### src/rtl/neuron_pkg.sv
// Shared types and default sizing for the neuron MAC block.
package neuron_pkg;

    localparam int unsigned DEF_DW    = 10;
    localparam int unsigned DEF_WW    = 10;
    localparam int unsigned DEF_AW    = 24;
    localparam int unsigned DEF_N_IN  = 20;
    localparam int unsigned DEF_SCALE = 1000;

    typedef enum logic [1:0] {
        StIdle  = 2'd0,
        StAccum = 2'd1,
        StDone  = 2'd2
    } state_e;

    // Beat counter width; a one-beat frame still needs a 1-bit counter.
    function automatic int unsigned cnt_width(input int unsigned n);
        return (n > 1) ? $clog2(n) : 1;
    endfunction

endpackage

### src/rtl/scaled_mul.sv
// Combinational sign-magnitude multiply of an unsigned activation by a signed weight,
// divided by SCALE (truncated toward zero) and re-signed.
module scaled_mul
    import neuron_pkg::*;
#(
    parameter int unsigned DW    = DEF_DW,
    parameter int unsigned WW    = DEF_WW,
    parameter int unsigned SCALE = DEF_SCALE
) (
    input  logic [DW-1:0]         data,
    input  logic signed [WW-1:0]  weight,
    output logic signed [DW+WW:0] term
);

    localparam int unsigned PW = DW + WW + 1;
    localparam logic [PW-1:0] SCALE_V = PW'(SCALE);

    logic          neg;
    logic [WW:0]   w_ext;
    logic [WW:0]   w_mag;
    logic [PW-1:0] prod;
    logic [PW-1:0] mag;

    always_comb begin
        neg   = weight[WW-1];
        // One extra bit so the most negative weight has a representable magnitude.
        w_ext = {weight[WW-1], weight};
        w_mag = neg ? (~w_ext + 1'b1) : w_ext;
        prod  = PW'(data) * PW'(w_mag);
        mag   = prod / SCALE_V;
        term  = neg ? $signed(~mag + 1'b1) : $signed(mag);
    end

endmodule

### src/rtl/neuron_mac.sv
// Neuron multiply-accumulate: sums N_IN scaled products per frame and presents the result.
// Optional saturation with sticky overflow flag: define NEURON_MAC_SAT_EN.
module neuron_mac
    import neuron_pkg::*;
#(
    parameter int unsigned DW    = DEF_DW,
    parameter int unsigned WW    = DEF_WW,
    parameter int unsigned N_IN  = DEF_N_IN,
    parameter int unsigned SCALE = DEF_SCALE,
    parameter int unsigned AW    = DEF_AW
) (
    input  logic                 clk,
    input  logic                 rst_n,
    input  logic                 start,
    input  logic                 in_valid,
    output logic                 in_ready,
    input  logic [DW-1:0]        in_data,
    input  logic signed [WW-1:0] in_weight,
    output logic                 out_valid,
    input  logic                 out_ready,
    output logic signed [AW-1:0] out_data,
    output logic                 out_ovf
);

    localparam int unsigned TW = DW + WW + 1;
    localparam int unsigned SW = ((AW > TW) ? AW : TW) + 1;
    localparam int unsigned CW = cnt_width(N_IN);
    localparam logic [CW-1:0] LAST = CW'(N_IN - 1);

    state_e                state_q, state_d;
    logic signed [AW-1:0]  acc_q, acc_d;
    logic [CW-1:0]         cnt_q, cnt_d;
    logic signed [TW-1:0]  term;
    logic signed [SW-1:0]  sum;
    logic signed [AW-1:0]  acc_sum;

    scaled_mul #(
        .DW    (DW),
        .WW    (WW),
        .SCALE (SCALE)
    ) u_scaled_mul (
        .data   (in_data),
        .weight (in_weight),
        .term   (term)
    );

    // Sum is wide enough that it can never itself overflow.
    assign sum = {{(SW-AW){acc_q[AW-1]}}, acc_q} + {{(SW-TW){term[TW-1]}}, term};

`ifdef NEURON_MAC_SAT_EN
    localparam logic signed [SW-1:0] ACC_MAX = {{(SW-AW+1){1'b0}}, {(AW-1){1'b1}}};
    localparam logic signed [SW-1:0] ACC_MIN = {{(SW-AW+1){1'b1}}, {(AW-1){1'b0}}};

    logic ovf_q, ovf_d;
    logic clamp;

    always_comb begin
        clamp   = 1'b0;
        acc_sum = sum[AW-1:0];
        if (sum > ACC_MAX) begin
            acc_sum = ACC_MAX[AW-1:0];
            clamp   = 1'b1;
        end else if (sum < ACC_MIN) begin
            acc_sum = ACC_MIN[AW-1:0];
            clamp   = 1'b1;
        end
    end

    always_comb begin
        ovf_d = ovf_q;
        if (state_q == StIdle && start) begin
            ovf_d = 1'b0;
        end else if (state_q == StAccum && in_valid) begin
            ovf_d = ovf_q | clamp;
        end
    end

    always_ff @(posedge clk or negedge rst_n) begin
        if (!rst_n) begin
            ovf_q <= 1'b0;
        end else begin
            ovf_q <= ovf_d;
        end
    end

    assign out_ovf = out_valid & ovf_q;
`else
    logic unused_sum_hi;

    assign acc_sum       = sum[AW-1:0];
    assign unused_sum_hi = ^sum[SW-1:AW];
    assign out_ovf       = 1'b0;
`endif

    always_comb begin
        state_d = state_q;
        acc_d   = acc_q;
        cnt_d   = cnt_q;
        case (state_q)
            StIdle: begin
                if (start) begin
                    state_d = StAccum;
                    acc_d   = '0;
                    cnt_d   = '0;
                end
            end
            StAccum: begin
                if (in_valid) begin
                    acc_d = acc_sum;
                    if (cnt_q == LAST) begin
                        state_d = StDone;
                    end else begin
                        cnt_d = cnt_q + CW'(1);
                    end
                end
            end
            StDone: begin
                // A coincident start is deliberately dropped here.
                if (out_ready) begin
                    state_d = StIdle;
                end
            end
            default: state_d = StIdle;
        endcase
    end

    always_ff @(posedge clk or negedge rst_n) begin
        if (!rst_n) begin
            state_q <= StIdle;
            acc_q   <= '0;
            cnt_q   <= '0;
        end else begin
            state_q <= state_d;
            acc_q   <= acc_d;
            cnt_q   <= cnt_d;
        end
    end

    assign in_ready  = (state_q == StAccum);
    assign out_valid = (state_q == StDone);
    assign out_data  = out_valid ? acc_q : '0;

endmodule

### config.mk
export PLATFORM = asap7
export DESIGN_NAME = neuron_mac
export DESIGN_NICKNAME = d
export VERILOG_FILES = /design/src/rtl/neuron_pkg.sv /design/src/rtl/scaled_mul.sv /design/src/rtl/neuron_mac.sv
export SDC_FILE = /design/constraint.sdc
export NUM_CORES = 1
export LEC_CHECK = 0
export BUFFER_PORTS_ARGS = -buffer_cell BUFx2_ASAP7_75t_R
export CORE_MARGIN = 1.2
export CORE_UTILIZATION = 35
export CORNER = BC
export CTS_CLUSTER_SIZE = 30
export DETAILED_ROUTE_END_ITERATION = 6
export PLACE_DENSITY = 0.64
export RECOVER_POWER = 100
export SYNTH_ARGS = -nofsm -noshare
export SYNTH_HDL_FRONTEND = slang
export SYNTH_SLANG_ARGS = --single-unit
### constraint.sdc
# times in ps, capacitances in fF
create_clock -name clk -period 1820 [get_ports clk]
set_clock_uncertainty 10 [all_clocks]
set_input_delay 364 -clock clk [delete_from_list [all_inputs] [get_ports clk]]
set_output_delay 364 -clock clk [all_outputs]
set_load 2 [all_outputs]
# Yosys cells after proc, flatten, opt, wreduce, memory -nomap -nowiden
# Cells that the tools add are included.
[word_totals]
output_inout_bits = 27
ff_bits = 31
input_bits = 25
[op_classes]
bitwise = 2
mul = 1
muxes = 15
n_reduce_logical = 5
n_addsub = 4
div = 1
n_eq_ne = 8
[op_table]
columns = ["op", "count"]
rows = [
  ["$mux W24", 3],
  ["$pmux W24 S2", 1],
  ["$add A24 B21 Y24", 1],
  ["$add A21 B1 Y21 const B", 1],
  ["$div A21 B10 Y21 const B", 1],
  ["$mul A10 B11 Y21", 1],
  ["$mux W21", 1],
  ["$not A21 Y21", 1],
  ["$mux W5", 3],
  ["$add A11 B1 Y11 const B", 1],
  ["$mux W11", 1],
  ["$not A11 Y11", 1],
  ["$pmux W5 S2", 1],
  ["$mux W2", 4],
  ["$reduce_and A4 Y1", 2],
  ["$ne A2 B2 Y1 const B", 3],
  ["$pmux W2 S3", 1],
  ["$add A5 B1 Y5 const B", 1],
  ["$eq A5 B5 Y1 const B", 1],
  ["$ne A2 B1 Y1 const B", 2],
  ["$reduce_and A3 Y1", 1],
  ["$eq A2 B1 Y1 const B", 1],
  ["$eq A2 B2 Y1 const B", 1],
  ["$logic_not A2 Y1", 1],
  ["$reduce_bool A2 Y1", 1],
]

# Logic depth before layout (Yosys ltp)
# Gate-level depths: netlist of run 1.
[logic_depth]
word_depth = 11
depth_mapped = 64
depth_no_buf = 54

# By module
# From an unflattened synthesis of run 1, not the netlist that was laid out.
[unflattened]
hier_cells = 1195
area_unflattened_um2 = 137.635
[by_module_without_submodules]
columns = ["module", "seq_area_each_um2", "area_per_inst_um2", "cells_each", "n_inst"]
rows = [
  ["scaled_mul", 0.000, 88.384, 789, 1],
  ["neuron_mac", 11.751, 49.251, 406, 1],
]

# Worst setup path before layout of run 1
# Ideal clock, no wire load.
[synth_path]
kind = "input to register"
start = "in in_weight[9]"
end = "reg acc_q[21]"
setup_slack_ps = -58.4
t_required_ps = 1804.3
t_arrival_ps = 1862.7
stages = 61
cell_sequence = "BUFx2 > BUFx2 > BUFx2 > OA21x2 > XOR2x2 > BUFx2 > AND2x2 > FAx1 > INVx1 > FAx1 > XOR2x2 > FAx1 > INVx1 > FAx1 > MAJx2 > MAJx2 > MAJx2 > MAJx2 > [25 not listed] > BUFx6f > NAND2x1 > XNOR2x2 > OR5x1 > OA31x2 > OA31x2 > AO221x1 > BUFx6f > OR3x1 > AO33x2 > OR5x1 > AND5x1 > OA21x2 > BUFx6f > AO221x2 > AND5x1 > OA211x2 > AO221x2"
[synth_between]
elab_chain_cells = 11
[synth_rtl]
columns = ["item", "line_no", "text"]
rows = [
  ["start: declaration", "neuron_mac.sv:18", "input logic signed [WW-1:0] in_weight,"],
  ["$not A11 Y11", "scaled_mul.sv:28", "w_mag = neg ? (~w_ext + 1'b1) : w_ext;"],
  ["$add A11 B1 Y11", "scaled_mul.sv:28", ""],
  ["$mux W11", "scaled_mul.sv:28", ""],
  ["$mul A10 B11 Y21", "scaled_mul.sv:29", "prod = PW'(data) * PW'(w_mag);"],
  ["$div A21 B10 Y21", "scaled_mul.sv:30", "mag = prod / SCALE_V;"],
  ["$not A21 Y21", "scaled_mul.sv:31", "term = neg ? $signed(~mag + 1'b1) : $signed(mag);"],
  ["$add A21 B1 Y21", "scaled_mul.sv:31", ""],
  ["$mux W21 *", "scaled_mul.sv:31", ""],
  ["$add A24 B21 Y24 *", "neuron_mac.sv:48", "assign sum = {{(SW-AW){acc_q[AW-1]}}, acc_q} + {{(SW-TW){term[TW-1]}}, term};"],
  ["$mux W24 *", "neuron_mac.sv:108", "if (in_valid) begin"],
  ["$pmux W24 S2 *", "neuron_mac.sv:99", "case (state_q)"],
  ["end signal: assignment", "neuron_mac.sv:130", "acc_q <= '0;"],
  ["end signal: assignment", "neuron_mac.sv:134", "acc_q <= acc_d;"],
  ["end: declaration", "neuron_mac.sv:31", "logic signed [AW-1:0] acc_q, acc_d;"],
]
# Every way passes the cells marked *; elsewhere a longest branch is shown, timed or not. The select of a mux whose other input is x is not followed.
# A chain may end at the register's enable or synchronous reset.

# Final worst setup path of run 1
[layout_path]
start = "in in_weight[2]"
end = "reg acc_q[21]"
[layout_between]
elab_chain_cells = 11
[layout_rtl]
columns = ["item", "line_no"]
rows = [
  ["$not A11 Y11", "scaled_mul.sv:28"],
  ["$add A11 B1 Y11", "scaled_mul.sv:28"],
  ["$mux W11 *", "scaled_mul.sv:28"],
  ["$mul A10 B11 Y21 *", "scaled_mul.sv:29"],
  ["$div A21 B10 Y21 *", "scaled_mul.sv:30"],
  ["$not A21 Y21", "scaled_mul.sv:31"],
  ["$add A21 B1 Y21", "scaled_mul.sv:31"],
  ["$mux W21 *", "scaled_mul.sv:31"],
  ["$add A24 B21 Y24 *", "neuron_mac.sv:48"],
  ["$mux W24 *", "neuron_mac.sv:108"],
  ["$pmux W24 S2 *", "neuron_mac.sv:99"],
]
# Marks and branches as above.

==> flow_metrics.env, run 1 <==
export IMPL_ios=52
export IMPL_htreeDepth=2
export IMPL_clock_path_buffers=2
export IMPL_grt_pass1_vias=10970
export IMPL_cts_reportedPaths_clkPinSlew_ps=16
export IMPL_finalInstanceArea_um2=165.9
export IMPL_period_share_pct=98.63
export IMPL_die_width_um=23.26
export IMPL_wirelength_mm=3.217
export IMPL_syn_cell_area_um2=152.3
export IMPL_numCtsBuffers=5
export IMPL_m2_length_mm=1.288
export IMPL_start_util_pct=35.70
export IMPL_synthArstFlopShare_pct=100.0
export IMPL_hold_path_class="flip-flop to flip-flop"
export IMPL_hold_viol=0
export IMPL_synth_cell_types=50
export IMPL_worstSetupStartpointType="input port"
export IMPL_layout_common_cells="AND2x2, INVx1, XNOR2x2"
export IMPL_maxCapViolations=0
export IMPL_fill_cells=2093
export IMPL_synth_cells=1311
export IMPL_critPathCaptureType="flip-flop"
export IMPL_area_delta_synth_final_pct=8.902
export IMPL_num_rows=76
export IMPL_min_period_ps=1795
export IMPL_yosysSeqAreaShare_pct=7.715
export IMPL_use_m2_pct=16.71
export IMPL_grt_use_total_pct=6.916
export IMPL_drt_iter0_markers=288
export IMPL_gp_congestion=0.5743
export IMPL_m3WireLength_mm=1.681
export IMPL_place_area_um2=162.7
export IMPL_cts_tree="done"
export IMPL_use_m3_pct=15.16
export IMPL_die_h_um=23.26
export IMPL_grt_busiest_layer="M2"
export IMPL_dp_final_hpwl_mm=2.646
export IMPL_dr_pass1_iters=4
export IMPL_routed_via_density=7.845
export IMPL_critical_path_max_stage_delay_ps=57
export IMPL_post_route_drc_count=0
export IMPL_status="finished clean"
export IMPL_cts_root_buf="BUFx4"
export IMPL_clk_latency_ps=41
export IMPL_drive_gt1_share_pct=41.64
export IMPL_setup_viol=0
export IMPL_hp_start="acc_q[22]"
export IMPL_synth_flop_cell="DFFASRHQNx1"
export IMPL_m4_usage_pct=0.6888
export IMPL_ys_ff_latch=31
export IMPL_die_area_um2=541.1
export IMPL_grt_max_degree=32
export IMPL_grt_pass1_wl_mm=5.181
export IMPL_critPathKind="input port to flip-flop"
export IMPL_synth_warnings=1
export IMPL_finalSetupTns_ps=0
export IMPL_cp_max_fo=11
export IMPL_final_util_pct=38.88
export IMPL_wire_per_inst_um=2.041
export IMPL_timing_hold_ws_ps=41.84
export IMPL_arrival_ps=1822
export IMPL_clock_fmax_mhz=557.1
export IMPL_slowest_stage="FAx1"
export IMPL_layout_commonest_cell="AND2x2"
export IMPL_startpoint="in_weight[2]"
export IMPL_overflow=0
export IMPL_cp_data_required_time_ps=1847
export IMPL_regToRegStartpoint="acc_q[0]"
export IMPL_antenna_left=0
export IMPL_vias=12360
export IMPL_portBuffers=50
export IMPL_clkSinkCount=31
export IMPL_fin_nets=1499
export IMPL_slew_viol_final=0
export IMPL_synth_area_per_cell_um2=0.1162
export IMPL_max_slew_margin_pct=49.66
export IMPL_diodes=0
export IMPL_core_area_um2=426.6
export IMPL_worstMarginPinSlew_ps=161.1
export IMPL_m4_length_um=230
[final cells by class]
class	instances	area (um2)	area share, %
clock buffer	7	0.9185	0.5537
inverter	117	5.118	3.085
multi-input combinational	1091	130.0	78.38
sequential	31	11.75	7.084
tap	152	4.432	2.672
tie	32	1.400	0.8438
timing repair buffer	146	12.25	7.383
[synth_stat cells, types with 4 or more instances]
cell type / instances / area, um2
AOI22x1: 11 / 1.604
OA211x2: 24 / 2.799
AO21x1: 87 / 7.611
AOI211x1: 20 / 3.499
OA21x2: 48 / 4.899
AOI21x1: 31 / 3.616
DFFASRHQNx1: 31 / 11.75
OR4x1: 18 / 1.837
XOR2x2: 23 / 3.689
OAI22x1: 9 / 1.312
MAJx2: 22 / 2.887
XNOR2x2: 95 / 15.24
OR2x2: 32 / 2.799
AO21x2: 4 / 0.4082
FAx1: 50 / 10.21
NOR3x1: 9 / 1.443
AO211x2: 17 / 3.966
NAND3x1: 17 / 2.726
AO31x2: 8 / 1.866
AND4x1: 35 / 3.572
AND3x1: 84 / 7.348
INVx1: 117 / 5.118
AND5x1: 12 / 1.400
OA22x2: 12 / 1.750
OAI21x1: 32 / 3.732
NAND2x1: 87 / 7.611
OR5x1: 14 / 1.633
NOR2x1: 45 / 3.937
OA31x2: 11 / 2.406
BUFx6f: 7 / 1.021
BUFx2: 60 / 4.374
AND2x2: 123 / 10.76
AO32x1: 6 / 0.6998
AO221x1: 14 / 2.041
OR3x1: 58 / 5.074
AOI221x1: 6 / 1.225
AO22x1: 12 / 1.575
[timing repair]
item | 4_1_cts | 5_1_grt
gates resized for setup | 0 | 4
hold buffers | 0 | 0
setup endpoints to repair | 0 | 14
setup buffers | 0 | 26
[cells by family after synthesis]
group | synth area share, %
compound gates | 30.67
xor+xnor | 12.42
fa+ha+maj | 8.596
buf+inv | 7.074
flops | 7.715
other cells | 0.05743
simple gates | 33.46
[path summary, 6_finish.rpt]
check | to | slack, ps | cells after the start
worst max register to register | acc_q[21] | 1445 | 12
worst min-delay path | acc_q[22] | 42 | 1
worst min register to register | acc_q[22] | 42 | 1
worst max-delay path | acc_q[21] | 25 | 57
min in group asynchronous | acc_q[15] | 327 | 1
max in group asynchronous | acc_q[9] | 1448 | 1
[through the flow]
step,setup WS [ps],cells
final,24.94,1576
after global routing,-3.841,1576
after CTS,14.19,1550
after detailed placement,-29.36,1543
after global placement,-13.79,1543
after floorplan,-18.82,1341
[flip-flops by register name, indices dropped and copies added, names as in the netlist]
name	flops
acc_q	24
cnt_q	5
state_q	2
[critical path: cells and delay by family]
kind | cells | cell delay [ps]
buf+inv | 7 | 121
xor+xnor | 4 | 124
compound gates | 24 | 561
fa+ha+maj | 7 | 220
simple gates | 15 | 417
[layer usage]
layer	share of wire, %	up-vias
M1	-	4782
M2	40	6997
M3	52	564
M4	7.1	20
M5	0.50	0
M6	0	0
M7	0	-
Power of run 1 is not shown: default switching activity piles up to over one toggle a cycle in this logic, so the estimate is an artifact.
==> run 2, diff against run 1 <==
--- a/config.mk
+++ b/config.mk
@@ -7,11 +7,11 @@
 export LEC_CHECK = 0
 export BUFFER_PORTS_ARGS = -buffer_cell BUFx2_ASAP7_75t_R
 export CORE_MARGIN = 1.2
-export CORE_UTILIZATION = 35
+export CORE_UTILIZATION = 40
 export CORNER = BC
 export CTS_CLUSTER_SIZE = 30
 export DETAILED_ROUTE_END_ITERATION = 6
-export PLACE_DENSITY = 0.64
+export PLACE_DENSITY = 0.68
 export RECOVER_POWER = 100
 export SYNTH_ARGS = -nofsm -noshare
 export SYNTH_HDL_FRONTEND = slang
==> constraint.sdc (replaced) <==
# times in ps, capacitances in fF
create_clock -name clk -period 2000 [get_ports clk]
set_clock_uncertainty 10 [all_clocks]
set_input_delay 400 -clock clk [delete_from_list [all_inputs] [get_ports clk]]
set_output_delay 400 -clock clk [all_outputs]
set_load 2 [all_outputs]
==> flow_metrics.env, run 2 (synthesis results as in run 1) <==
export IMPL_status="finished clean"
export IMPL_grt_max_degree=32
export IMPL_setup_viol=0
export IMPL_routed_via_density=8.018
export IMPL_clk_latency_ps=41
export IMPL_m3WireLength_mm=1.567
export IMPL_largest_reg_flops=24
export IMPL_maxCapViolations=0
export IMPL_hold_viol=0
export IMPL_top_layer="M5"
export IMPL_grt_setup_unrepaired="no"
export IMPL_fin_nets=1414
export IMPL_layoutNonFillerInstCount=1482
export IMPL_cts_reportedPaths_clkPinSlew_ps=16
export IMPL_area_delta_synth_final_pct=3.609
export IMPL_ios=52
export IMPL_drt_iter0_markers=240
export IMPL_portBuffers=50
export IMPL_slowest_stage="FAx1"
export IMPL_hp_start="acc_q[22]"
export IMPL_vias=11880
export IMPL_grt_use_total_pct=7.433
export IMPL_dr_pass1_iters=6
export IMPL_wire_per_inst_um=2.055
export IMPL_timing_hold_ws_ps=40.32
export IMPL_worstRegToRegCells=12
export IMPL_drive_gt1_share_pct=37.61
export IMPL_m2_length_mm=1.192
export IMPL_slew_viol_final=0
export IMPL_regToRegSetupSlack_ps=1608
export IMPL_whs_path_depth=1
export IMPL_max_slew_margin_pct=46.57
export IMPL_post_route_drc_count=0
export IMPL_start_util_pct=40.87
export IMPL_final_util_pct=42.35
export IMPL_worstMarginPinSlew_ps=171.0
export IMPL_numCtsBuffers=5
export IMPL_gp_congestion=0.5650
export IMPL_critPathCaptureType="flip-flop"
export IMPL_num_rows=71
export IMPL_overflow=0
export IMPL_fill_cells=1907
export IMPL_htreeDepth=2
export IMPL_diodes=0
export IMPL_antenna_left=0
export IMPL_cp_top_family="compound AO/OA/AOI/OAI gates"
export IMPL_hold_path_class="flip-flop to flip-flop"
export IMPL_m4_length_um=266
export IMPL_cp_max_fo=13
export IMPL_whs_endpoint="acc_q[22]"
export IMPL_cts_hold_buf=0
export IMPL_cts_root_buf="BUFx4"
export IMPL_die_area_um2=480.2
export IMPL_r2r_end="acc_q[21]"
export IMPL_dp_final_hpwl_mm=2.476
export IMPL_core_area_um2=372.7
export IMPL_layout_common_cells="AND2x2, INVx1, XNOR2x2"
export IMPL_die_width_um=21.91
export IMPL_die_h_um=21.91
export IMPL_arrival_ps=1987
export IMPL_grt_pass1_wl_mm=5.021
export IMPL_top_register="acc_q"
export IMPL_dpl_cell_count=1470
export IMPL_critPathKind="input port to flip-flop"
export IMPL_min_period_ps=1960
export IMPL_grt_pass1_vias=10680
export IMPL_wirelength_mm=3.045
export IMPL_clkSinkCount=31
export IMPL_worstSetupStartpointType="input port"
export IMPL_clock_path_buffers=2
export IMPL_period_share_pct=98.01
export IMPL_layout_commonest_cell="AND2x2"
export IMPL_largestRegisters="acc_q: 24 flops, cnt_q: 5 flops, state_q: 2 flops"
export IMPL_cp_num_buf_inv=4
export IMPL_clock_fmax_mhz=510.2
export IMPL_cts_tree="done"
export IMPL_cp_data_required_time_ps=2027
export IMPL_regToRegStartpoint="acc_q[0]"
export IMPL_critical_path_max_stage_delay_ps=55
## run 2: cell types whose count changed in the layout (fill, tap and decap cells not counted), sizes merged
cell and delta:
BUF -85, INV +1
## run 2: how the worst max path moves through the flow
stage | cells after the start | endpoint | start | slack, ps
2_1_floorplan | 61 | acc_q[21] | in_weight[9] | 86
3_3_place_gp | 53 | acc_q[21] | in_weight[1] | 19
3_5_place_dp | 53 | acc_q[21] | in_weight[1] | -0.5
4_1_cts | 53 | acc_q[21] | in_weight[1] | 41
5_1_grt | 54 | acc_q[21] | in_weight[1] | 0.01
6_report | 54 | acc_q[21] | in_weight[1] | 40
## run 2: layout make-up
type	count	area, um2	share of cell area, %
Multi-Input combinational cell	1091	129.8	82.22
Timing Repair Buffer	61	4.651	2.947
Tap cell	142	4.141	2.624
Clock buffer	7	0.9185	0.5820
Clock inverter	1	0.07290	0.04619
Tie cell	32	1.400	0.8869
Inverter	117	5.118	3.243
Sequential cell	31	11.75	7.446
## run 2: timing repair
action,in CTS,in global routing
gates resized for setup,0,1
endpoints found under the hold margin,0,0
setup buffers,0,4
setup endpoints to repair,0,1
## run 2: through the flow
stage / setup TNS, ps / setup slack (ps) / cell area (um2)
final: 0 / 39.88 / 157.8
after global routing: 0 / 0.01221 / 157.8
after floorplan: 0 / 85.58 / 153.6
after CTS: 0 / 40.98 / 157.4
after global placement: 0 / 19.25 / 156.4
after detailed placement: -0.5445 / -0.5445 / 156.4
## run 2: metal layers
| layer | track usage [%] | vias to the layer above |
|---|---|---|
| M1 | - | 4613 |
| M2 | 17.96 | 6647 |
| M3 | 16.00 | 592 |
| M4 | 1.157 | 30 |
| M5 | 0.5331 | 0 |
| M6 | 0 | 0 |
| M7 | 0 | - |
Power of run 2 is left out for the same reason.
